File: src/rtl/risc_seq_pkg.sv
// Shared types and opcode field positions for the RISC issue sequencer.
package risc_seq_pkg;

  typedef enum logic [2:0] {
    ST_IDLE, ST_DECODE, ST_EXEC, ST_MEM, ST_WB, ST_HALT, ST_FAULT
  } state_t;

  typedef enum logic [1:0] {
    CLS_ALU  = 2'b00,
    CLS_CTRL = 2'b01,
    CLS_MEM  = 2'b10,
    CLS_SYS  = 2'b11
  } cls_t;

  localparam int OP_CLS_HI  = 7;
  localparam int OP_CLS_LO  = 6;
  localparam int OP_VAR_BIT = 5;  // store for MEM, halt for SYS

  function automatic cls_t op_class(input logic [7:0] op);
    return cls_t'(op[OP_CLS_HI:OP_CLS_LO]);
  endfunction

endpackage

File: src/rtl/risc_seq_timer.sv
// Loadable 8-bit down-counter with zero flag; load wins over decrement,
// and the count saturates at zero.
module risc_seq_timer (
  input  logic       clk,
  input  logic       rst_n,
  input  logic       load,
  input  logic [7:0] load_val,
  input  logic       dec,
  output logic [7:0] count,
  output logic       zero
);

  logic [7:0] count_reg;

  always_ff @(posedge clk or negedge rst_n) begin
    if (!rst_n)
      count_reg <= '0;
    else if (load)
      count_reg <= load_val;
    else if (dec && (count_reg != 8'd0))
      count_reg <= count_reg - 8'd1;
  end

  assign count = count_reg;
  assign zero  = (count_reg == 8'd0);

endmodule

File: src/rtl/risc_issue_sequencer.sv
// Multi-cycle issue controller: accepts an opcode, latches the decoder's control
// word, then walks the instruction through EXEC / MEM / WB and counts retires.
module risc_issue_sequencer
  import risc_seq_pkg::*;
#(
  parameter int EXEC_CYCLES = 1,
  parameter int MEM_TIMEOUT = 15,
  parameter int CNT_W       = 16
) (
  input  logic             clk,
  input  logic             rst_n,
  input  logic             ins_valid,
  output logic             ins_ready,
  input  logic [7:0]       ins_opcode,
  output logic [7:0]       dec_opcode,
  input  logic [30:0]      dec_ctl,
  output logic [30:0]      ctl_q,
  output logic             ex_en,
  output logic             mem_req,
  output logic             mem_we,
  input  logic             mem_ack,
  output logic             wb_en,
  output logic             pc_load,
  input  logic             resume,
  output logic             halted,
  output logic             fault,
  output logic [CNT_W-1:0] retire_cnt
);

  localparam logic [7:0] EXEC_LOAD = 8'(EXEC_CYCLES - 1);
  localparam logic [7:0] MEM_LOAD  = 8'(MEM_TIMEOUT - 1);

  state_t           state_reg, state_next;
  logic [7:0]       opcode_reg;
  logic [30:0]      ctl_reg;
  logic [CNT_W-1:0] retire_reg;

  logic       accept, ld_ctl, retire;
  logic       tmr_load, tmr_dec, tmr_zero;
  logic [7:0] tmr_val, tmr_count;
  cls_t       cls;
  logic       variant, store;

  assign cls     = op_class(opcode_reg);
  assign variant = opcode_reg[OP_VAR_BIT];
  assign store   = (cls == CLS_MEM) && variant;

  // One timer serves both the EXEC hold count and the MEM ack timeout.
  risc_seq_timer u_timer (
    .clk      (clk),
    .rst_n    (rst_n),
    .load     (tmr_load),
    .load_val (tmr_val),
    .dec      (tmr_dec),
    .count    (tmr_count),
    .zero     (tmr_zero)
  );

  always_ff @(posedge clk or negedge rst_n) begin
    if (!rst_n) begin
      state_reg  <= ST_IDLE;
      opcode_reg <= '0;
      ctl_reg    <= '0;
      retire_reg <= '0;
    end else begin
      state_reg <= state_next;
      if (accept)
        opcode_reg <= ins_opcode;
      if (ld_ctl)
        ctl_reg <= dec_ctl;
      if (retire)
        retire_reg <= retire_reg + CNT_W'(1);
    end
  end

  always_comb begin
    state_next = state_reg;
    accept     = 1'b0;
    ld_ctl     = 1'b0;
    retire     = 1'b0;
    tmr_load   = 1'b0;
    tmr_val    = EXEC_LOAD;
    tmr_dec    = 1'b0;
    case (state_reg)
      ST_IDLE: begin
        if (ins_valid) begin
          accept     = 1'b1;
          state_next = ST_DECODE;
        end
      end
      ST_DECODE: begin
        ld_ctl     = 1'b1;
        tmr_load   = 1'b1;
        state_next = ST_EXEC;
      end
      ST_EXEC: begin
        if (!tmr_zero) begin
          tmr_dec = 1'b1;
        end else begin
          case (cls)
            CLS_ALU:  state_next = ST_WB;
            CLS_CTRL: begin
              retire     = 1'b1;
              state_next = ST_IDLE;
            end
            CLS_MEM: begin
              tmr_load   = 1'b1;
              tmr_val    = MEM_LOAD;
              state_next = ST_MEM;
            end
            default: begin
              retire     = 1'b1;
              state_next = variant ? ST_HALT : ST_IDLE;
            end
          endcase
        end
      end
      ST_MEM: begin
        // An ack in the last timeout cycle still completes the access.
        if (mem_ack) begin
          retire     = store;
          state_next = store ? ST_IDLE : ST_WB;
        end else if (tmr_zero) begin
          state_next = ST_FAULT;
        end else begin
          tmr_dec = 1'b1;
        end
      end
      ST_WB: begin
        retire     = 1'b1;
        state_next = ST_IDLE;
      end
      ST_HALT, ST_FAULT: begin
        if (resume)
          state_next = ST_IDLE;
      end
      default: state_next = ST_IDLE;
    endcase
  end

  assign ins_ready  = (state_reg == ST_IDLE);
  assign halted     = (state_reg == ST_HALT);
  assign fault      = (state_reg == ST_FAULT);
  assign dec_opcode = opcode_reg;
  assign ctl_q      = ctl_reg;
  assign retire_cnt = retire_reg;
  assign ex_en      = (state_reg == ST_EXEC);
  assign pc_load    = (state_reg == ST_EXEC) && tmr_zero && (cls == CLS_CTRL);
  assign mem_req    = (state_reg == ST_MEM);
  assign mem_we     = (state_reg == ST_MEM) && store;
  assign wb_en      = (state_reg == ST_WB);

endmodule

File: config.mk
export PLATFORM = asap7
export DESIGN_NAME = risc_issue_sequencer
export DESIGN_NICKNAME = d
export VERILOG_FILES = /design/src/rtl/risc_seq_pkg.sv /design/src/rtl/risc_seq_timer.sv /design/src/rtl/risc_issue_sequencer.sv
export SDC_FILE = /design/constraint.sdc
export NUM_CORES = 1
export LEC_CHECK = 0
export BUFFER_PORTS_ARGS = -buffer_cell BUFx2_ASAP7_75t_R
export CAP_MARGIN = 40
export CELL_PAD_IN_SITES_DETAIL_PLACEMENT = 1
export CELL_PAD_IN_SITES_GLOBAL_PLACEMENT = 2
export CORE_ASPECT_RATIO = 0.6
export CORE_MARGIN = 1
export CORE_UTILIZATION = 34
export CORNER = BC
export DETAILED_ROUTE_END_ITERATION = 10
export HOLD_SLACK_MARGIN = 15.0
export PLACE_DENSITY = 0.85
export SYNTH_ARGS = -nofsm -noshare
export SYNTH_HDL_FRONTEND = slang
export SYNTH_HIERARCHICAL = 1
export SYNTH_MINIMUM_KEEP_SIZE = 0
export SYNTH_SLANG_ARGS = --single-unit
File: constraint.sdc
# times in ps, capacitances in fF
create_clock -name clk -period 307 [get_ports clk]
set_clock_uncertainty 10 [all_clocks]
set_input_delay 15.35 -clock clk [delete_from_list [all_inputs] [get_ports clk]]
set_output_delay 15.35 -clock clk [all_outputs]
set_load 1 [all_outputs]
File: asap7_excerpts/config.mk
# Some lines of asap7/config.mk
# A value set with ?= is a default, which the design's own settings replace.
export DONT_USE_CELLS          = *x1p*_ASAP7* *xp*_ASAP7*
export DONT_USE_CELLS          += SDF* ICG*
export MIN_ROUTING_LAYER       ?= M2
export MIN_CLK_ROUTING_LAYER   ?= M4
export MAX_ROUTING_LAYER       ?= M7
File: asap7_excerpts/tech.lef
# Some lines of asap7/lef/asap7_tech_1x_201209.lef
LAYER M1
  TYPE ROUTING ;
  DIRECTION VERTICAL ;
  PITCH 0.036 ;
  WIDTH 0.018 ;
END M1
LAYER M2
  TYPE ROUTING ;
  DIRECTION HORIZONTAL ;
  WIDTH 0.018 ;
  PITCH 0.045 0.036 ;
END M2
LAYER M3
  TYPE ROUTING ;
  DIRECTION VERTICAL ;
  PITCH 0.036 ;
  WIDTH 0.018 ;
END M3
LAYER M4
  TYPE ROUTING ;
  DIRECTION HORIZONTAL ;
  PITCH 0.048 ;
  WIDTH 0.024 ;
END M4
LAYER M5
  TYPE ROUTING ;
  DIRECTION VERTICAL ;
  PITCH 0.048 ;
  WIDTH 0.024 ;
END M5
LAYER M6
  TYPE ROUTING ;
  DIRECTION HORIZONTAL ;
  PITCH 0.064 ;
  WIDTH 0.032 ;
END M6
LAYER M7
  TYPE ROUTING ;
  DIRECTION VERTICAL ;
  PITCH 0.064 ;
  WIDTH 0.032 ;
  TYPE ROUTING ;
  DIRECTION VERTICAL ;
END M7
# Some lines of asap7/lef/asap7sc7p5t_28_R_1x_220121a.lef
SITE asap7sc7p5t
  CLASS CORE ;
  SIZE 0.054 BY 0.270 ;
END asap7sc7p5t
File: asap7_excerpts/setRC.tcl
# Some lines of asap7/setRC.tcl
# Resistance in kohm and capacitance in fF, per um of wire. Final timing uses extracted values instead.
set_layer_rc -layer M2 -resistance 4.62311E-02 -capacitance 1.84542E-01
set_layer_rc -layer M3 -resistance 3.63251E-02 -capacitance 1.53955E-01
set_layer_rc -layer M4 -resistance 2.03083E-02 -capacitance 1.89434E-01
set_layer_rc -layer M5 -resistance 1.93005E-02 -capacitance 1.71593E-01
set_layer_rc -layer M6 -resistance 1.18619E-02 -capacitance 1.76146E-01
set_layer_rc -layer M7 -resistance 1.25311E-02 -capacitance 1.47030E-01
set_wire_rc -signal -resistance 3.23151E-02 -capacitance 1.73323E-01
set_wire_rc -clock -resistance 5.13971E-02 -capacitance 1.44549E-01
File: asap7_excerpts/cells.lib
/* Excerpt of the cell library that the flow read, with its values unchanged. It holds, for a
   selection of cell families, the type with the most total area after synthesis of run 1. It also
   covers part of the worst setup path after layout of run 1. Some of that path's arcs have their
   delay table, with only the index points near the path's slews and loads. Of an arc's conditions,
   only those that set its delay on the path are kept. Units and nominal conditions, the same in
   each file, are given once. Other cells, attributes and tables are omitted. */
/* asap7/lib/NLDM/asap7sc7p5t_AO_RVT_FF_nldm_211120.lib.gz */
library (asap7sc7p5t_AO_RVT_FF_nldm_211120) {
  delay_model : table_lookup;
  capacitive_load_unit (1,ff);
  leakage_power_unit : "1pW";
  time_unit : "1ps";
  voltage_unit : "1V";
  input_threshold_pct_fall : 50;
  input_threshold_pct_rise : 50;
  nom_temperature : 0;
  nom_voltage : 0.77;
  output_threshold_pct_fall : 50;
  output_threshold_pct_rise : 50;
  slew_lower_threshold_pct_fall : 10;
  slew_lower_threshold_pct_rise : 10;
  slew_upper_threshold_pct_fall : 90;
  slew_upper_threshold_pct_rise : 90;
  operating_conditions (PVT_0P77V_0C) {
    process : 1;
    temperature : 0;
    voltage : 0.77;
  }
  lu_table_template (delay_template_7x7_x1) {
    variable_1 : input_net_transition;
    variable_2 : total_output_net_capacitance;
  }
  cell (AO21x1_ASAP7_75t_R) {
    area : 0.08748;
    leakage_power () {
      value : 82.0151;
    }
    pin (Y) {
      direction : output;
      function : "(A1 * A2) + (B)";
      timing () {
        related_pin : "A2";
        timing_sense : positive_unate;
        timing_type : combinational;
        cell_rise (delay_template_7x7_x1) {
          index_1 ("5, 10, 20");
          index_2 ("2.88, 5.76, 11.52");
          values ( \
            "18.7278, 26.4243, 41.5564", \
            "20.1113, 27.8128, 42.9539", \
            "22.3658, 30.0145, 45.1426" \
          );
        }
      }
    }
    pin (A1) {
      direction : input;
      capacitance : 0.620008;
    }
    pin (A2) {
      direction : input;
      capacitance : 0.634173;
    }
    pin (B) {
      direction : input;
      capacitance : 0.634463;
    }
  }
}
/* asap7/lib/NLDM/asap7sc7p5t_INVBUF_RVT_FF_nldm_220122.lib.gz */
library (asap7sc7p5t_INVBUF_RVT_FF_nldm_211120) {
  lu_table_template (delay_template_7x7_x1) {
    variable_1 : input_net_transition;
    variable_2 : total_output_net_capacitance;
  }
  cell (INVx1_ASAP7_75t_R) {
    area : 0.04374;
    leakage_power () {
      value : 32.6162;
    }
    pin (Y) {
      direction : output;
      function : "!A";
    }
    pin (A) {
      direction : input;
      capacitance : 0.683716;
    }
  }
  cell (INVx3_ASAP7_75t_R) {
    area : 0.0729;
    pin (Y) {
      direction : output;
      function : "!A";
      timing () {
        related_pin : "A";
        timing_sense : negative_unate;
        timing_type : combinational;
        cell_rise (delay_template_7x7_x1) {
          index_1 ("40, 80");
          index_2 ("1.44, 2.88");
          values ( \
            "9.57215, 12.661", \
            "12.9264, 17.0005" \
          );
        }
      }
    }
    pin (A) {
      direction : input;
      capacitance : 1.95945;
    }
  }
}
/* asap7/lib/NLDM/asap7sc7p5t_OA_RVT_FF_nldm_211120.lib.gz */
library (asap7sc7p5t_OA_RVT_FF_nldm_211120) {
  lu_table_template (delay_template_7x7_x1) {
    variable_1 : input_net_transition;
    variable_2 : total_output_net_capacitance;
  }
  cell (OA211x2_ASAP7_75t_R) {
    area : 0.11664;
    pin (Y) {
      direction : output;
      function : "(A1 * B * C) + (A2 * B * C)";
      timing () {
        related_pin : "B";
        timing_sense : positive_unate;
        timing_type : combinational;
        when : "(A1 * !A2 * C)";
        cell_rise (delay_template_7x7_x1) {
          index_1 ("5, 10, 20");
          index_2 ("1.44, 2.88");
          values ( \
            "19.9853, 22.859", \
            "21.0047, 23.8775", \
            "23.1398, 26.0131" \
          );
        }
      }
    }
    pin (A1) {
      direction : input;
      capacitance : 0.541166;
    }
    pin (A2) {
      direction : input;
      capacitance : 0.570419;
    }
    pin (B) {
      direction : input;
      capacitance : 0.437017;
    }
    pin (C) {
      direction : input;
      capacitance : 0.447261;
    }
  }
}
/* asap7/lib/NLDM/asap7sc7p5t_SIMPLE_RVT_FF_nldm_211120.lib.gz */
library (asap7sc7p5t_SIMPLE_RVT_FF_nldm_250407) {
  lu_table_template (delay_template_7x7) {
    variable_1 : input_net_transition;
    variable_2 : total_output_net_capacitance;
  }
  cell (AND2x2_ASAP7_75t_R) {
    area : 0.08748;
    pin (Y) {
      direction : output;
      function : "(A * B)";
      timing () {
        related_pin : "B";
        timing_sense : positive_unate;
        timing_type : combinational;
        cell_fall (delay_template_7x7) {
          index_1 ("40, 80");
          index_2 ("1.44, 2.88, 5.76");
          values ( \
            "23.5796, 25.9486, 29.8863", \
            "30.38, 32.9329, 37.0757" \
          );
        }
      }
    }
    pin (A) {
      direction : input;
      capacitance : 0.565527;
    }
    pin (B) {
      direction : input;
      capacitance : 0.577011;
    }
  }
  cell (NOR2x1_ASAP7_75t_R) {
    area : 0.08748;
    cell_leakage_power : 45.8729;
    leakage_power () {
      value : 45.8729;
    }
    pin (Y) {
      direction : output;
      function : "(!A * !B)";
    }
    pin (A) {
      direction : input;
      capacitance : 1.08944;
    }
    pin (B) {
      direction : input;
      capacitance : 1.10419;
    }
  }
  cell (XNOR2x2_ASAP7_75t_R) {
    area : 0.16038;
    cell_leakage_power : 154.365;
    leakage_power () {
      value : 154.365;
    }
    pin (Y) {
      direction : output;
      function : "(A * B) + (!A * !B)";
    }
    pin (A) {
      direction : input;
      capacitance : 1.08224;
    }
    pin (B) {
      direction : input;
      capacitance : 1.01434;
    }
  }
}
/* asap7/lib/NLDM/asap7sc7p5t_SEQ_RVT_FF_nldm_220123.lib */
library (asap7sc7p5t_SEQ_RVT_FF_nldm_220123) {
  lu_table_template (delay_template_7x7) {
    variable_1 : input_net_transition;
    variable_2 : total_output_net_capacitance;
  }
  cell (DFFASRHQNx1_ASAP7_75t_R) {
    area : 0.37908;
    leakage_power () {
      value : 190.671;
    }
    pin (QN) {
      direction : output;
      function : "IQN";
      timing () {
        related_pin : "CLK";
        timing_sense : non_unate;
        timing_type : rising_edge;
        cell_fall (delay_template_7x7) {
          index_1 ("10, 20, 40");
          index_2 ("5.76, 11.52, 23.04");
          values ( \
            "57.9249, 73.4601, 101.169", \
            "60.73, 76.2625, 103.966", \
            "64.8754, 80.4174, 108.155" \
          );
        }
      }
    }
    pin (CLK) {
      direction : input;
      capacitance : 0.503152;
    }
    pin (D) {
      direction : input;
      capacitance : 0.623429;
    }
    pin (RESETN) {
      direction : input;
      capacitance : 0.802909;
    }
    pin (SETN) {
      direction : input;
      capacitance : 1.16446;
    }
    ff (IQN,IQNN) {
      clear : "!SETN";
      clocked_on : "CLK";
      next_state : "!D";
      preset : "!RESETN";
    }
  }
}
# [Word-level counts from Yosys, hierarchy flattened]
# Index checks and enable logic that the tools add are counted.
[op_classes] addsub=2 n_eq_ne=12 n_mux=27 reduce_logical=13
[ops] operator="$mux W3" count=7
[ops] operator="$add A16 B1 Y16 const B" count=1
[ops] operator="$mux W8" count=2
[ops] operator="$pmux W3 S5" count=1
[ops] operator="$mux W4" count=3
[ops] operator="$mux W1" count=10
[ops] operator="$eq A3 B3 Y1 const B" count=3
[ops] operator="$pmux W3 S3" count=1
[ops] operator="$logic_not A8 Y1" count=1
[ops] operator="$reduce_bool A8 Y1" count=1
[ops] operator="$sub A8 B1 Y8 const B" count=1
[ops] operator="$eq A3 B2 Y1 const B" count=2
[ops] operator="$logic_and A1 B1 Y1" count=5
[ops] operator="$ne A2 B2 Y1 const B" count=2
[ops] operator="$pmux W1 S2" count=2
[ops] operator="$reduce_and A4 Y1" count=1
[ops] operator="$reduce_or A2 Y1" count=2
[ops] operator="$eq A3 B1 Y1 const B" count=1
[ops] operator="$logic_not A3 Y1" count=1
[ops] operator="$ne A3 B1 Y1 const B" count=1
[ops] operator="$pmux W1 S3" count=1
[ops] operator="$eq A2 B1 Y1 const B" count=1
[ops] operator="$eq A2 B2 Y1 const B" count=1
[ops] operator="$logic_not A2 Y1" count=1
[ops] operator="2 further kinds" count=2
[word_totals] regBits=66 input_bits=44 out_inout_bits=63 wordCells=59

# [Depth between registers and ports, before layout]
# Gate-level depths: netlist of run 1.
[logic_depth] word_depth=7 mapped_depth=10 ltp_nobuf=8

# [Hierarchy]
# Netlist of run 1, hierarchy kept.
[modules_own_cells] mod="risc_issue_sequencer" instances=1 cells_per_inst=281 area_per_inst_um2=40.372 seq_area_each_um2=21.987
[modules_own_cells] mod="risc_seq_timer" instances=1 cells_per_inst=61 area_per_inst_um2=8.063 seq_area_each_um2=3.033

# [Worst setup path after synthesis of run 1]
# Ideal clock, no wire load.
[synth_path] path_type="reg2reg" from="reg state_reg[0]" to="reg u_timer.count_reg[5], in the netlist u_timer/count[5]" setup_ps=15.0 t_arrival_ps=239.9 t_required_ps=282.0 path_slack_ps=42.1 stages_incl_launch_ff=10 n_path_buf=3 period_less_slack_ps=264.9 cell_sequence="DFFASRHQNx1 -> INVx2 -> AND3x1 -> BUFx2 -> BUFx2 -> AO21x1 -> INVx1 -> BUFx2 -> OA211x2 -> AOI21x1"
[synth_via] word_cells_on_any_way=8 cone_classes="eq/ne: 3; mux: 3; reduce/logical: 2"
[synth_rtl] element="from (decl)" line="risc_issue_sequencer.sv:33" text="state_t state_reg, state_next;"
[synth_rtl] element="from (signal assigned)" line="risc_issue_sequencer.sv:66" text="state_reg <= state_next;"
[synth_rtl] element="$eq A3 B2 Y1 or $eq A3 B1 Y1 (tied branches)" line="risc_issue_sequencer.sv:84" text="case (state_reg)"
[synth_rtl] element="$pmux W1 S2 *" line="risc_issue_sequencer.sv:84"
[synth_rtl] element="net tmr_load" line="risc_issue_sequencer.sv:39" text="logic tmr_load, tmr_dec, tmr_zero;"
[synth_rtl] element="$mux W8 or $reduce_bool A2 Y1 (tied branches)"
[synth_rtl] element="to (signal assigned)" line="risc_seq_timer.sv:19" text="count_reg <= load_val;"
[synth_rtl] element="to (signal assigned)" line="risc_seq_timer.sv:21" text="count_reg <= count_reg - 8'd1;"
[synth_rtl] element="to (decl)" line="risc_seq_timer.sv:13" text="logic [7:0] count_reg;"
# The timed path passes the listed nets; every way through them passes the cells marked *.
# A chain may end at the register's enable or synchronous reset.

# [Final worst setup path of run 1]
[layout_path] from="reg state_reg[1]" to="reg u_timer.count_reg[4], in the netlist u_timer/count[4]"
# Same word-level chain as after synthesis.

# [Cells and area after synthesis of run 1, for the excerpt's cell types]
[synth_cells_by_type] cell="DFFASRHQNx1" count=66 area_um2=25.019
[synth_cells_by_type] cell="AO21x1" count=45 area_um2=3.937
[synth_cells_by_type] cell="NOR2x1" count=42 area_um2=3.674
[synth_cells_by_type] cell="INVx1" count=70 area_um2=3.062
[synth_cells_by_type] cell="XNOR2x2" count=9 area_um2=1.443
[synth_cells_by_type] cell="AND2x2" count=12 area_um2=1.050
[synth_cells_by_type] cell="OA211x2" count=5 area_um2=0.583
[synth_cells_by_type] cell="INVx3" count=1 area_um2=0.073
[synth_cells_by_type] cell="other types (22)" count=92 area_um2=9.594
[synth_cells_by_type] cell="total" count=342 area_um2=48.435

# [Slew, load and delay along the final worst setup path of run 1]
# Loads are pin plus wire capacitance. Wire resistance can move a delay away from a plain table lookup.
[layout_launch] path_type="reg2reg" launch_clk_at_ps=45.6
[layout_path_arcs] cell="DFFASRHQNx1" arc="CLK->QN" edges="rise->fall" wire_delay_in_ps=0.0 input_transition_ps=15.9 output_load_fF=7.67 cell_delay_ps=64.3 t_out_ps=109.9
[layout_path_arcs] cell="INVx3" arc="A->Y" edges="fall->rise" wire_delay_in_ps=1.0 input_transition_ps=52.0 output_load_fF=2.42 cell_delay_ps=12.8 t_out_ps=123.7
[layout_path_arcs] cell="AND3x1" arc="C->Y" edges="rise->rise" wire_delay_in_ps=0.1 input_transition_ps=15.6 output_load_fF=4.72 cell_delay_ps=30.2 t_out_ps=153.9
[layout_path_arcs] cell="AND3x1" arc="C->Y" edges="rise->rise" wire_delay_in_ps=0.6 input_transition_ps=34.2 output_load_fF=2.23 cell_delay_ps=25.3 t_out_ps=179.9
[layout_path_arcs] cell="AO21x1" arc="A2->Y" edges="rise->rise" wire_delay_in_ps=0.2 input_transition_ps=18.8 output_load_fF=5.83 cell_delay_ps=29.5 t_out_ps=209.6
[layout_path_arcs] cell="INVx1" arc="A->Y" edges="rise->fall" wire_delay_in_ps=0.8 input_transition_ps=38.9 output_load_fF=7.50 cell_delay_ps=30.6 t_out_ps=241.0
[layout_path_arcs] cell="AND2x2" arc="B->Y" edges="fall->fall" wire_delay_in_ps=0.9 input_transition_ps=45.1 output_load_fF=1.14 cell_delay_ps=23.9 t_out_ps=265.9
[layout_path_arcs] cell="AOI21x1" arc="A2->Y" edges="fall->rise" wire_delay_in_ps=0.1 input_transition_ps=7.7 output_load_fF=0.63 cell_delay_ps=8.0 t_out_ps=273.9
[layout_path_arcs] cell="OA211x2" arc="B->Y" edges="rise->rise" wire_delay_in_ps=0.1 input_transition_ps=10.6 output_load_fF=0.69 cell_delay_ps=19.6 t_out_ps=293.7
[layout_path_end] t_arrival_ps=293.7 t_required_ps=330.3 path_slack_ps=36.6

==> reports/results.md, run 1 <==
| Stage | Parameter | Reported |
| --- | --- | --- |
| pwr | VDD IR max | 6.12 mV |
| global routing | Total Routing Usage GR | 8.09% |
| yosys | Synthesized area divided by synthesized cell count | 0.142 µm² |
| sta | Achievable frequency | 3700 MHz |
| clock tree | H-tree depth | 3 |
| sta | Worst setup margin | 36.6 ps |
| sta | Tightest Pin Transition | 85.4 ps |
| setup path | Crit path capture type | flip-flop |
| final layout | Commonest non-fill, non-tap cell in the layout | BUFx2 |
| detailed routing | Number of DRC violations after detailed-routing iteration 0 | 95 |
| sta | Setup repair after global routing missed its margin | false |
| clock tree | Worst-case clock buffer depth | 2 |
| setup path | Most frequent cell on the critical path | AND3x1 |
| detailed routing | Average via count per standard cell | 5.80 |
| detailed routing | Count of TritonRoute iterations in the first routing pass | 4 |
| flow run | Number of max-cap violations | 0 |
| setup path | Worst endpoint required time | 330 ps |
| clock tree | Root buffer cell | BUFx4 |
| clock tree | Cts hold-fix bufs | 119 |
| clock tree | Num Clock Sinks | 66 |
| setup path | Crit-path slowest cell | DFFASRHQNx1 |
| yosys | Post-Syn Area | 48.3 µm² |
| detailed routing | Wire length reported by the detailed router | 1360 µm |
| detailed routing | Wire length per cell | 1.81 µm |
| sta | Post-route fraction of the period consumed by the critical path | 88.1% |
| status | Run status | finished, final reports clean |
| floorplanning | Count of standard-cell rows | 33 |
| sta | Final Slew Violations | 0 |
| clock tree | Insertion delay to the later sink of the worst-skew pair | 47 ps |
| floorplanning | Die Span X | 17.4 µm |
| floorplanning | Full die area | 195 µm² |
| floorplanning | Vert. Die Dim | 11.2 µm |
| sta | Number of hold violations in the final report | 0 |
| final layout | Layout Nets | 726 |
| setup path | Biggest cell delay along the critical path | 64 ps |
| sta | Total negative slack | 0 ps |
| global routing | Largest net degree at the start of global routing | 39 |
| placement | Weighted congestion reported at the end of routability-driven placement | 0.563 |
| hold path | Min-delay worst type | in2reg |
| sta | Final Setup Violations | 0 |
| yosys | Gate Count Post-Synth | 339 |
| setup path | Critical Path Fanout Max | 10 |
| final layout | Number of flip-flops under the largest register name | 31 |
| setup path | Critical path class | reg2reg |
| pwr | Leakage Power | 36.6 nW |
| detailed routing | Detail Route Antenna Nets | 0 |
| pwr | Share of power burned in registers | 33.3% |
| clock tree | Clock transition at the registers of the reported paths | 18 ps |
| sta | Max-slew headroom | 73.3% |
| global routing | Number of global-route vias before repair | 4059 |
| pwr | P_sw | 681 µW |
| final layout | Layout Utilization | 54.7% |
| detailed routing | Final routed DRC violation total | 0 |
| yosys | Synth warnings | 33 |
| clock tree | Setup fix buffers added after clock tree synthesis | 0 |
| pwr | Switching power share of the total | 36.9% |
| detailed routing | Via Count | 4371 |
| setup path | Critical Path Source Type | flip-flop |
| clock tree | Total CTS buffers | 9 |
| floorplanning | Total I/O pin count | 107 |
| placement | Number of port buffers | 106 |
| clock tree | Clock tree from TritonCTS | built |
| pwr | Internal | 1.16 mW |
| pwr | P per Cell Area | 24600 mW/mm² |
| placement | Post-detail-place hpwl | 850 µm |
| floorplanning | Core Area | 137 µm² |
| global routing | Aggregate global routing overflow | 0 |
| pwr | Clock group share of total power | 13.7% |
| clock tree | Number of instances resized during post-cts repair | 0 |
| placement | Worst-case setup slack after placement | 41.9 ps |
| final layout | Commonest cells after routing, fill and taps aside | 275 x BUFx2, 67 x INVx1, 66 x DFFASRHQNx1, 66 x TIEHIx1, 45 x AO21x1 |
| sta | Fin crit period | 270 ps |
| global routing | First-pass GRT wire length | 2010 µm |
| final layout | Fraction of layout instances using a drive strength above 1 | 49.6% |
| final layout | Growth of design area from synthesis to finish | 54.8% |
| pwr | Post-route total power | 1.84 mW |
| sta | Final hold slack | 16.6 ps |
| floorplanning | Starting Density | 35.4% |
| setup path | Data arrival time of the worst path | 294 ps |
| setup path | Cell Chain, Critical Path | INVx3, AND3x1, AND3x1, AO21x1, INVx1, AND2x2, AOI21x1, OA211x2 |
| final layout | Number of fillers in the final layout | 1036 |
| setup path | Setup slack of the worst register-to-register path | 37 ps |
| pwr | Share of power burned in combinational logic | 53.0% |
| final layout | Ant. Diodes | 0 |
## per-stage QoR
step / cells / cell area, µm²
floorplan: 407 / 51.3
global placement: 566 / 59.7
detailed placement: 569 / 60.7
CTS: 704 / 71.2
global route: 753 / 74.8
finish: 753 / 74.8
## power by group through the flow
| stage | combinational, mW | sequential, mW | clock (mW) |
|---|---|---|---|
| 3_3_place_gp | 0.767 | 0.617 | 0 |
| 2_1_floorplan | 0.621 | 0.594 | 0 |
| 3_5_place_dp | 0.792 | 0.620 | 0 |
| 4_1_cts | 0.944 | 0.613 | 0.257 |
| 6_report | 0.976 | 0.614 | 0.252 |
| 5_1_grt | 1.03 | 0.623 | 0.265 |
## final cells by class
cell class	instances	area, µm²	area share, %
Timing Repair Buffer	280	21.2	28.3
Sequential cell	66	25.0	33.5
Tie cell	71	3.11	4.15
Clock inverter	3	0.248	0.331
Inverter	70	3.12	4.17
Tap cell	66	1.92	2.57
Multi-Input combinational cell	184	18.6	24.9
Clock buffer	13	1.57	2.11
## worst max-delay path: cells and delay by family (launching register included)
family	cells	cell delay [ps]
AO/OA/AOI/OAI	3	57
buffers and inverters	2	43
flip-flops	1	64
AND/OR/NAND/NOR	3	79
## routing by layer
metal  track usage (%)  wire, µm
M7                   0         0
M6                   0         0
M5                2.20        44
M4                3.54       126
M3                15.6       650
M2                18.3       540
## final timing paths
kind | from | depth (start not counted) | to
hold / removal | ins_opcode[3] | 6 | dec_opcode[3]$_DFFE_PN0P_
setup / recovery | state_reg[1]$_DFFE_PN0P_ | 8 | u_timer/count[4]$_DFFE_PN0P_
setup reg to reg | state_reg[1]$_DFFE_PN0P_ | 8 | u_timer/count[4]$_DFFE_PN0P_
max in group asynchronous | rst_n | 8 | ctl_q[5]$_DFFE_PN0P_
hold reg to reg | retire_cnt[9]$_DFFE_PN0P_ | 2 | retire_cnt[9]$_DFFE_PN0P_
min in group asynchronous | rst_n | 6 | retire_cnt[13]$_DFFE_PN0P_
(Power assumes the default switching activity.)
==> run 2: changes to the inputs <==
--- a/config.mk
+++ b/config.mk
@@ -9,13 +9,14 @@
 export CAP_MARGIN = 40
 export CELL_PAD_IN_SITES_DETAIL_PLACEMENT = 1
 export CELL_PAD_IN_SITES_GLOBAL_PLACEMENT = 2
-export CORE_ASPECT_RATIO = 0.6
+export CORE_ASPECT_RATIO = 0.7
 export CORE_MARGIN = 1
 export CORE_UTILIZATION = 34
 export CORNER = BC
 export DETAILED_ROUTE_END_ITERATION = 10
 export HOLD_SLACK_MARGIN = 15.0
 export PLACE_DENSITY = 0.85
+export SKIP_CTS_REPAIR_TIMING = 1
 export SYNTH_ARGS = -nofsm -noshare
 export SYNTH_HDL_FRONTEND = slang
 export SYNTH_HIERARCHICAL = 1
==> run 2 against run 1 <==
Compared with the run above:
- the flow now finishes with violations (negative hold slack)
- wire length shrank 9.1%
- fmax shrank 2.7%
- register-to-register slack lost 8 ps
- sequential power is essentially flat
- critical endpoint unchanged
- largest cell class unchanged
- largest power group unchanged
==> reports/results.md, run 2 (same netlist as run 1, synthesis figures left out) <==
| Stage | Parameter | Reported |
| --- | --- | --- |
| final layout | Layout Nets | 676 |
| floorplanning | Full die area | 194 µm² |
| final layout | Ant. Diodes | 0 |
| final layout | Number of fillers in the final layout | 1032 |
| clock tree | Num Clock Sinks | 66 |
| placement | Number of port buffers | 106 |
| floorplanning | Core Area | 138 µm² |
| detailed routing | Wire length reported by the detailed router | 1240 µm |
| global routing | Aggregate global routing overflow | 0 |
| detailed routing | Final routed DRC violation total | 0 |
| global routing | First-pass GRT wire length | 1710 µm |
| sta | Setup repair after global routing missed its margin | false |
| final layout | Growth of design area from synthesis to finish | 46.8% |
| floorplanning | Count of standard-cell rows | 36 |
| setup path | Critical Path Fanout Max | 11 |
| setup path | Critical path class | reg2reg |
| final layout | Fraction of layout instances using a drive strength above 1 | 45.7% |
| clock tree | Clock tree from TritonCTS | built |
| final layout | Commonest non-fill, non-tap cell in the layout | BUFx2 |
| pwr | Leakage Power | 34.0 nW |
| sta | Final Setup Violations | 0 |
| sta | Fin crit period | 278 ps |
| sta | Total negative slack | 0 ps |
| global routing | Total Routing Usage GR | 6.76% |
| sta | Post-route fraction of the period consumed by the critical path | 90.6% |
| placement | Post-detail-place hpwl | 811 µm |
| setup path | Data arrival time of the worst path | 301 ps |
| status | Run status | finished with violations |
| sta | Tightest Pin Transition | 118 ps |
| sta | Final Slew Violations | 0 |
| placement | Worst-case setup slack after placement | 33.5 ps |
| final layout | Commonest cells after routing, fill and taps aside | 226 x BUFx2, 67 x INVx1, 66 x DFFASRHQNx1, 66 x TIEHIx1, 45 x AO21x1 |
| detailed routing | Wire length per cell | 1.74 µm |
| pwr | Post-route total power | 1.80 mW |
| clock tree | Insertion delay to the later sink of the worst-skew pair | 47 ps |
| detailed routing | Average via count per standard cell | 5.83 |
| setup path | Crit-path slowest cell | DFFASRHQNx1 |
| status | Failing checks | negative hold slack |
| sta | Achievable frequency | 3600 MHz |
| sta | Number of hold violations in the final report | 36 |
| setup path | Most frequent cell on the critical path | AND3x1 |
| pwr | VDD IR max | 5.44 mV |
| clock tree | Total CTS buffers | 9 |
| global routing | Largest net degree at the start of global routing | 51 |
| setup path | CP Buf/Inv Count | 2 |
| placement | Weighted congestion reported at the end of routability-driven placement | 0.537 |
| floorplanning | Starting Density | 35.0% |
| sta | Final hold slack | -22.2 ps |
| detailed routing | Number of DRC violations after detailed-routing iteration 0 | 112 |
| setup path | Worst endpoint required time | 330 ps |
| floorplanning | Die Span X | 16.2 µm |
| clock tree | Root buffer cell | BUFx4 |
| global routing | Number of global-route vias before repair | 3417 |
| setup path | Crit path capture type | flip-flop |
| hold path | Min-delay worst type | in2async |
| sta | Worst setup margin | 29.0 ps |
| floorplanning | Total I/O pin count | 107 |
| setup path | Critical Path Source Type | flip-flop |
| detailed routing | Count of TritonRoute iterations in the first routing pass | 4 |
| flow run | Number of max-cap violations | 0 |
| floorplanning | Vert. Die Dim | 12.0 µm |
| setup path | Category of cells accounting for the largest share of critical-path delay | simple AND/OR/NAND/NOR gates |
| sta | Max-slew headroom | 63.1% |
| pwr | P per Cell Area | 25400 mW/mm² |
| final layout | Number of flip-flops under the largest register name | 31 |
| clock tree | H-tree depth | 3 |
| clock tree | Worst-case clock buffer depth | 2 |
| detailed routing | Via Count | 4137 |
| detailed routing | Detail Route Antenna Nets | 0 |
| setup path | Cell Chain, Critical Path | INVx3, AND3x1, AND3x1, AO21x1, INVx1, AND2x2, AOI21x1, OA211x2 |
| clock tree | Clock transition at the registers of the reported paths | 19 ps |
| setup path | Biggest cell delay along the critical path | 64 ps |
==> run 2: cell types whose count changed in the layout (fill, tap and decap cells not counted), sizes merged <==
cell,before,now
BUF,293,241
INV,73,75
==> run 2: final cells by class <==
type                       count  area (µm²)  area share (%)
tap                           72        2.10            2.96
timing repair buffer         230        17.3            24.4
inverter                      70        3.12            4.40
sequential                    66        25.0            35.3
clock buffer                  11        1.22            1.73
tie                           71        3.11            4.38
clock inverter                 5       0.452           0.637
multi-input combinational    184        18.6            26.2
==> run 2: worst paths after layout <==
| kind | startpoint | to | slack, ps | cells past startpoint |
|---|---|---|---|---|
| max | state_reg[1]$_DFFE_PN0P_ | u_timer/count[4]$_DFFE_PN0P_ | 29 | 8 |
| min | rst_n | ctl_q[17]$_DFFE_PN0P_ | -22 | 3 |
| max reg2reg | state_reg[1]$_DFFE_PN0P_ | u_timer/count[4]$_DFFE_PN0P_ | 29 | 8 |
| min reg2reg | retire_cnt[6]$_DFFE_PN0P_ | retire_cnt[6]$_DFFE_PN0P_ | 37 | 2 |
| max in group asynchronous | rst_n | state_reg[0]$_DFFE_PN0P_ | 253 | 3 |
| min in group clk | resume | state_reg[2]$_DFFE_PN0P_ | -22 | 3 |
==> run 2: metrics by stage <==
stage          util, %  std cells  instance area (µm²)
2_1_floorplan        -        407                 51.3
3_3_place_gp      43.4        572                 59.9
3_5_place_dp      43.9        574                 60.6
4_1_cts           45.1        590                 62.2
5_1_grt           51.4        709                 70.9
6_report          51.4        709                 70.9
==> run 2: worst register-to-register path, stage delays in order (launching register included) <==
cell,delay [ps]
DFFASRHQNx1,64
INVx3,12
AND3x1,30
AND3x1,26
AO21x1,31
INVx1,37
AND2x2,27
AOI21x1,8
OA211x2,20
==> run 2: power breakdown <==
part           switching (mW)  leakage, nW  internal (mW)
Sequential              0.128         7.44          0.485
Combinational           0.423         25.3          0.531
Clock                   0.128         1.30          0.107
Total                   0.680         34.0           1.12
==> run 2: layer usage <==
layer  up-vias  GRT usage (%)  part of all wire (%)  wire [µm]
M1        1581              -                     -          -
M2        2257           16.8                    40        494
M3         250           11.6                    48        594
M4          49           3.10                   9.0        111
M5           0           2.02                   3.0         37
M6           0              0                     0          0
M7           -              0                     0          0
==> run 3: changes to the inputs <==
--- a/config.mk
+++ b/config.mk
@@ -15,6 +15,7 @@
 export CORNER = BC
 export DETAILED_ROUTE_END_ITERATION = 10
 export HOLD_SLACK_MARGIN = 15.0
+export MAX_ROUTING_LAYER = M5
 export PLACE_DENSITY = 0.85
 export SKIP_CTS_REPAIR_TIMING = 1
 export SYNTH_ARGS = -nofsm -noshare
==> run 3 against run 2 <==
Compared with the run above:
- the run still ends with negative hold slack unresolved
- flip-flop and latch count stayed put
- core utilization increased by 0.063 points
- sequential share of layout area barely moved
- power down 0.44%
- critical endpoint unchanged
- largest cell class unchanged
==> reports/results.md, run 3 (same netlist as run 1, synthesis figures left out) <==
| Stage | Parameter | Reported |
| --- | --- | --- |
| status | Run status | finished with violations |
| status | Failing checks | negative hold slack |
| sta | Final Slew Violations | 0 |
| detailed routing | Wire length per cell | 1.69 µm |
| setup path | Category of cells accounting for the largest share of critical-path delay | simple AND/OR/NAND/NOR gates |
| global routing | Aggregate global routing overflow | 0 |
| clock tree | Insertion delay to the later sink of the worst-skew pair | 47 ps |
| hold path | Min-delay worst type | in2async |
| floorplanning | Count of standard-cell rows | 36 |
| clock tree | Num Clock Sinks | 66 |
| setup path | Crit-path slowest cell | DFFASRHQNx1 |
| clock tree | Clock tree from TritonCTS | built |
| sta | Tightest Pin Transition | 137 ps |
| setup path | Reg-to-Reg Start | state_reg[1]$_DFFE_PN0P_ |
| global routing | Largest net degree at the start of global routing | 45 |
| floorplanning | Core Area | 138 µm² |
| setup path | Launch point of the worst path | state_reg[1]$_DFFE_PN0P_ |
| setup path | Biggest cell delay along the critical path | 64 ps |
| final layout | Layout Nets | 678 |
| setup path | Cell Chain, Critical Path | INVx3, AND3x1, AND3x1, AO21x1, INVx1, AND2x2, AOI21x1, OA211x2 |
| clock tree | Total CTS buffers | 9 |
| setup path | Worst endpoint required time | 331 ps |
| setup path | Data arrival time of the worst path | 298 ps |
| sta | Total negative slack | 0 ps |
| placement | Weighted congestion reported at the end of routability-driven placement | 0.577 |
| floorplanning | Starting Density | 35.0% |
| detailed routing | M4 layer wire length in the routed design | 110 µm |
| setup path | Crit path capture type | flip-flop |
| sta | Final Setup Violations | 0 |
| floorplanning | Vert. Die Dim | 12.0 µm |
| placement | Post-detail-place hpwl | 807 µm |
| global routing | Number of global-route vias before repair | 3402 |
| detailed routing | Count of TritonRoute iterations in the first routing pass | 3 |
| global routing | GR peak layer | M2 |
| sta | Achievable frequency | 3650 MHz |
| pwr | Post-route total power | 1.80 mW |
| setup path | Critical Path Fanout Max | 11 |
| global routing | Total Routing Usage GR | 8.74% |
| final layout | Commonest cells after routing, fill and taps aside | 228 x BUFx2, 67 x INVx1, 66 x DFFASRHQNx1, 66 x TIEHIx1, 45 x AO21x1 |
| setup path | Most frequent cell on the critical path | AND3x1 |
| final layout | Fraction of layout instances using a drive strength above 1 | 45.9% |
| detailed routing | M3 wire length | 568 µm |
| sta | Number of hold violations in the final report | 38 |
| global routing | M4 Resource Use GR | 3.26% |
| clock tree | Clock transition at the registers of the reported paths | 18 ps |
| pwr | Leakage Power | 34.1 nW |
| setup path | Critical Path Source Type | flip-flop |
| sta | Fin crit period | 274 ps |
| final layout | Layout Utilization | 51.4% |
| sta | Max-slew headroom | 57.3% |
| placement | Number of port buffers | 106 |
| final layout | Ant. Diodes | 0 |
| clock tree | Worst-case clock buffer depth | 2 |
| global routing | M2 routing resource usage after global routing | 16.8% |
| clock tree | Root buffer cell | BUFx4 |
| detailed routing | Average via count per standard cell | 5.68 |
| flow run | Number of max-cap violations | 0 |
| final layout | Commonest non-fill, non-tap cell in the layout | BUFx2 |
| setup path | CP Buf/Inv Count | 2 |
| sta | Final hold slack | -19.1 ps |
| detailed routing | Detail Route Antenna Nets | 0 |
| detailed routing | Wire length reported by the detailed router | 1200 µm |
| clock tree | H-tree depth | 3 |
| final layout | Growth of design area from synthesis to finish | 47.0% |
| detailed routing | Number of DRC violations after detailed-routing iteration 0 | 121 |
| floorplanning | Total I/O pin count | 107 |
| detailed routing | Via Count | 4041 |
| detailed routing | Final routed DRC violation total | 0 |
| detailed routing | DRT M2 WL | 487 µm |
| floorplanning | Full die area | 194 µm² |
| floorplanning | Die Span X | 16.2 µm |
| setup path | Critical path class | reg2reg |
| pwr | VDD IR max | 5.31 mV |
| final layout | Number of flip-flops under the largest register name | 31 |
| global routing | Global Route M3 Usage | 11.3% |
| sta | Post-route fraction of the period consumed by the critical path | 89.3% |
| global routing | First-pass GRT wire length | 1700 µm |
| pwr | P per Cell Area | 25300 mW/mm² |
| sta | Setup repair after global routing missed its margin | false |
[run 3: cell count changes in the layout (fill, tap and decap cells not counted)]
cell    delta
BUFx2      +2
BUFx8      +1
BUFx12     -1
[run 3: stage by stage]
stage | setup slack [ps] | std cells | hold WS (ps) | area (µm²)
floorplan | 42.1 | 407 | -11.6 | 51.3
global placement | 42.4 | 572 | 20.1 | 59.9
detailed placement | 37.5 | 574 | 20.3 | 60.6
CTS | 34.3 | 590 | -32.4 | 62.2
global route | 23.4 | 711 | -18.0 | 71.0
finish | 32.8 | 711 | -19.1 | 71.0
[run 3: power breakdown]
group	switching (mW)	internal (mW)
Sequential	0.126	0.485
Clock	0.128	0.0997
Combinational	0.421	0.535
Total	0.675	1.12
[run 3: final cells by class]
type	instances	area, µm²
Tap cell	72	2.10
Sequential cell	66	25.0
Multi-Input combinational cell	184	18.6
Fill cell	1022	67.0
Timing Repair Buffer	232	17.5
Inverter	70	3.12
Tie cell	71	3.11
Clock inverter	5	0.452
Clock buffer	11	1.17
[run 3: path summary, 6_finish.rpt]
kind                                           endpoint  slack, ps  depth (start not counted)
setup / recovery           u_timer/count[4]$_DFFE_PN0P_         33                          8
hold / removal                    ctl_q[18]$_DFFE_PN0P_        -19                          1
setup reg to reg           u_timer/count[4]$_DFFE_PN0P_         33                          8
hold reg to reg               retire_cnt[6]$_DFFE_PN0P_         36                          2
max in group asynchronous  u_timer/count[0]$_DFFE_PN0P_        237                          2
min in group clk               state_reg[0]$_DFFE_PN0P_         -1                          4
[run 3: layer usage]
layer / part of all wire [%] / vias up
M1: - / 1583
M2: 41 / 2208
M3: 47 / 200
M4: 9.2 / 50
M5: 2.9 / 0
M6: 0 / 0
M7: 0 / -
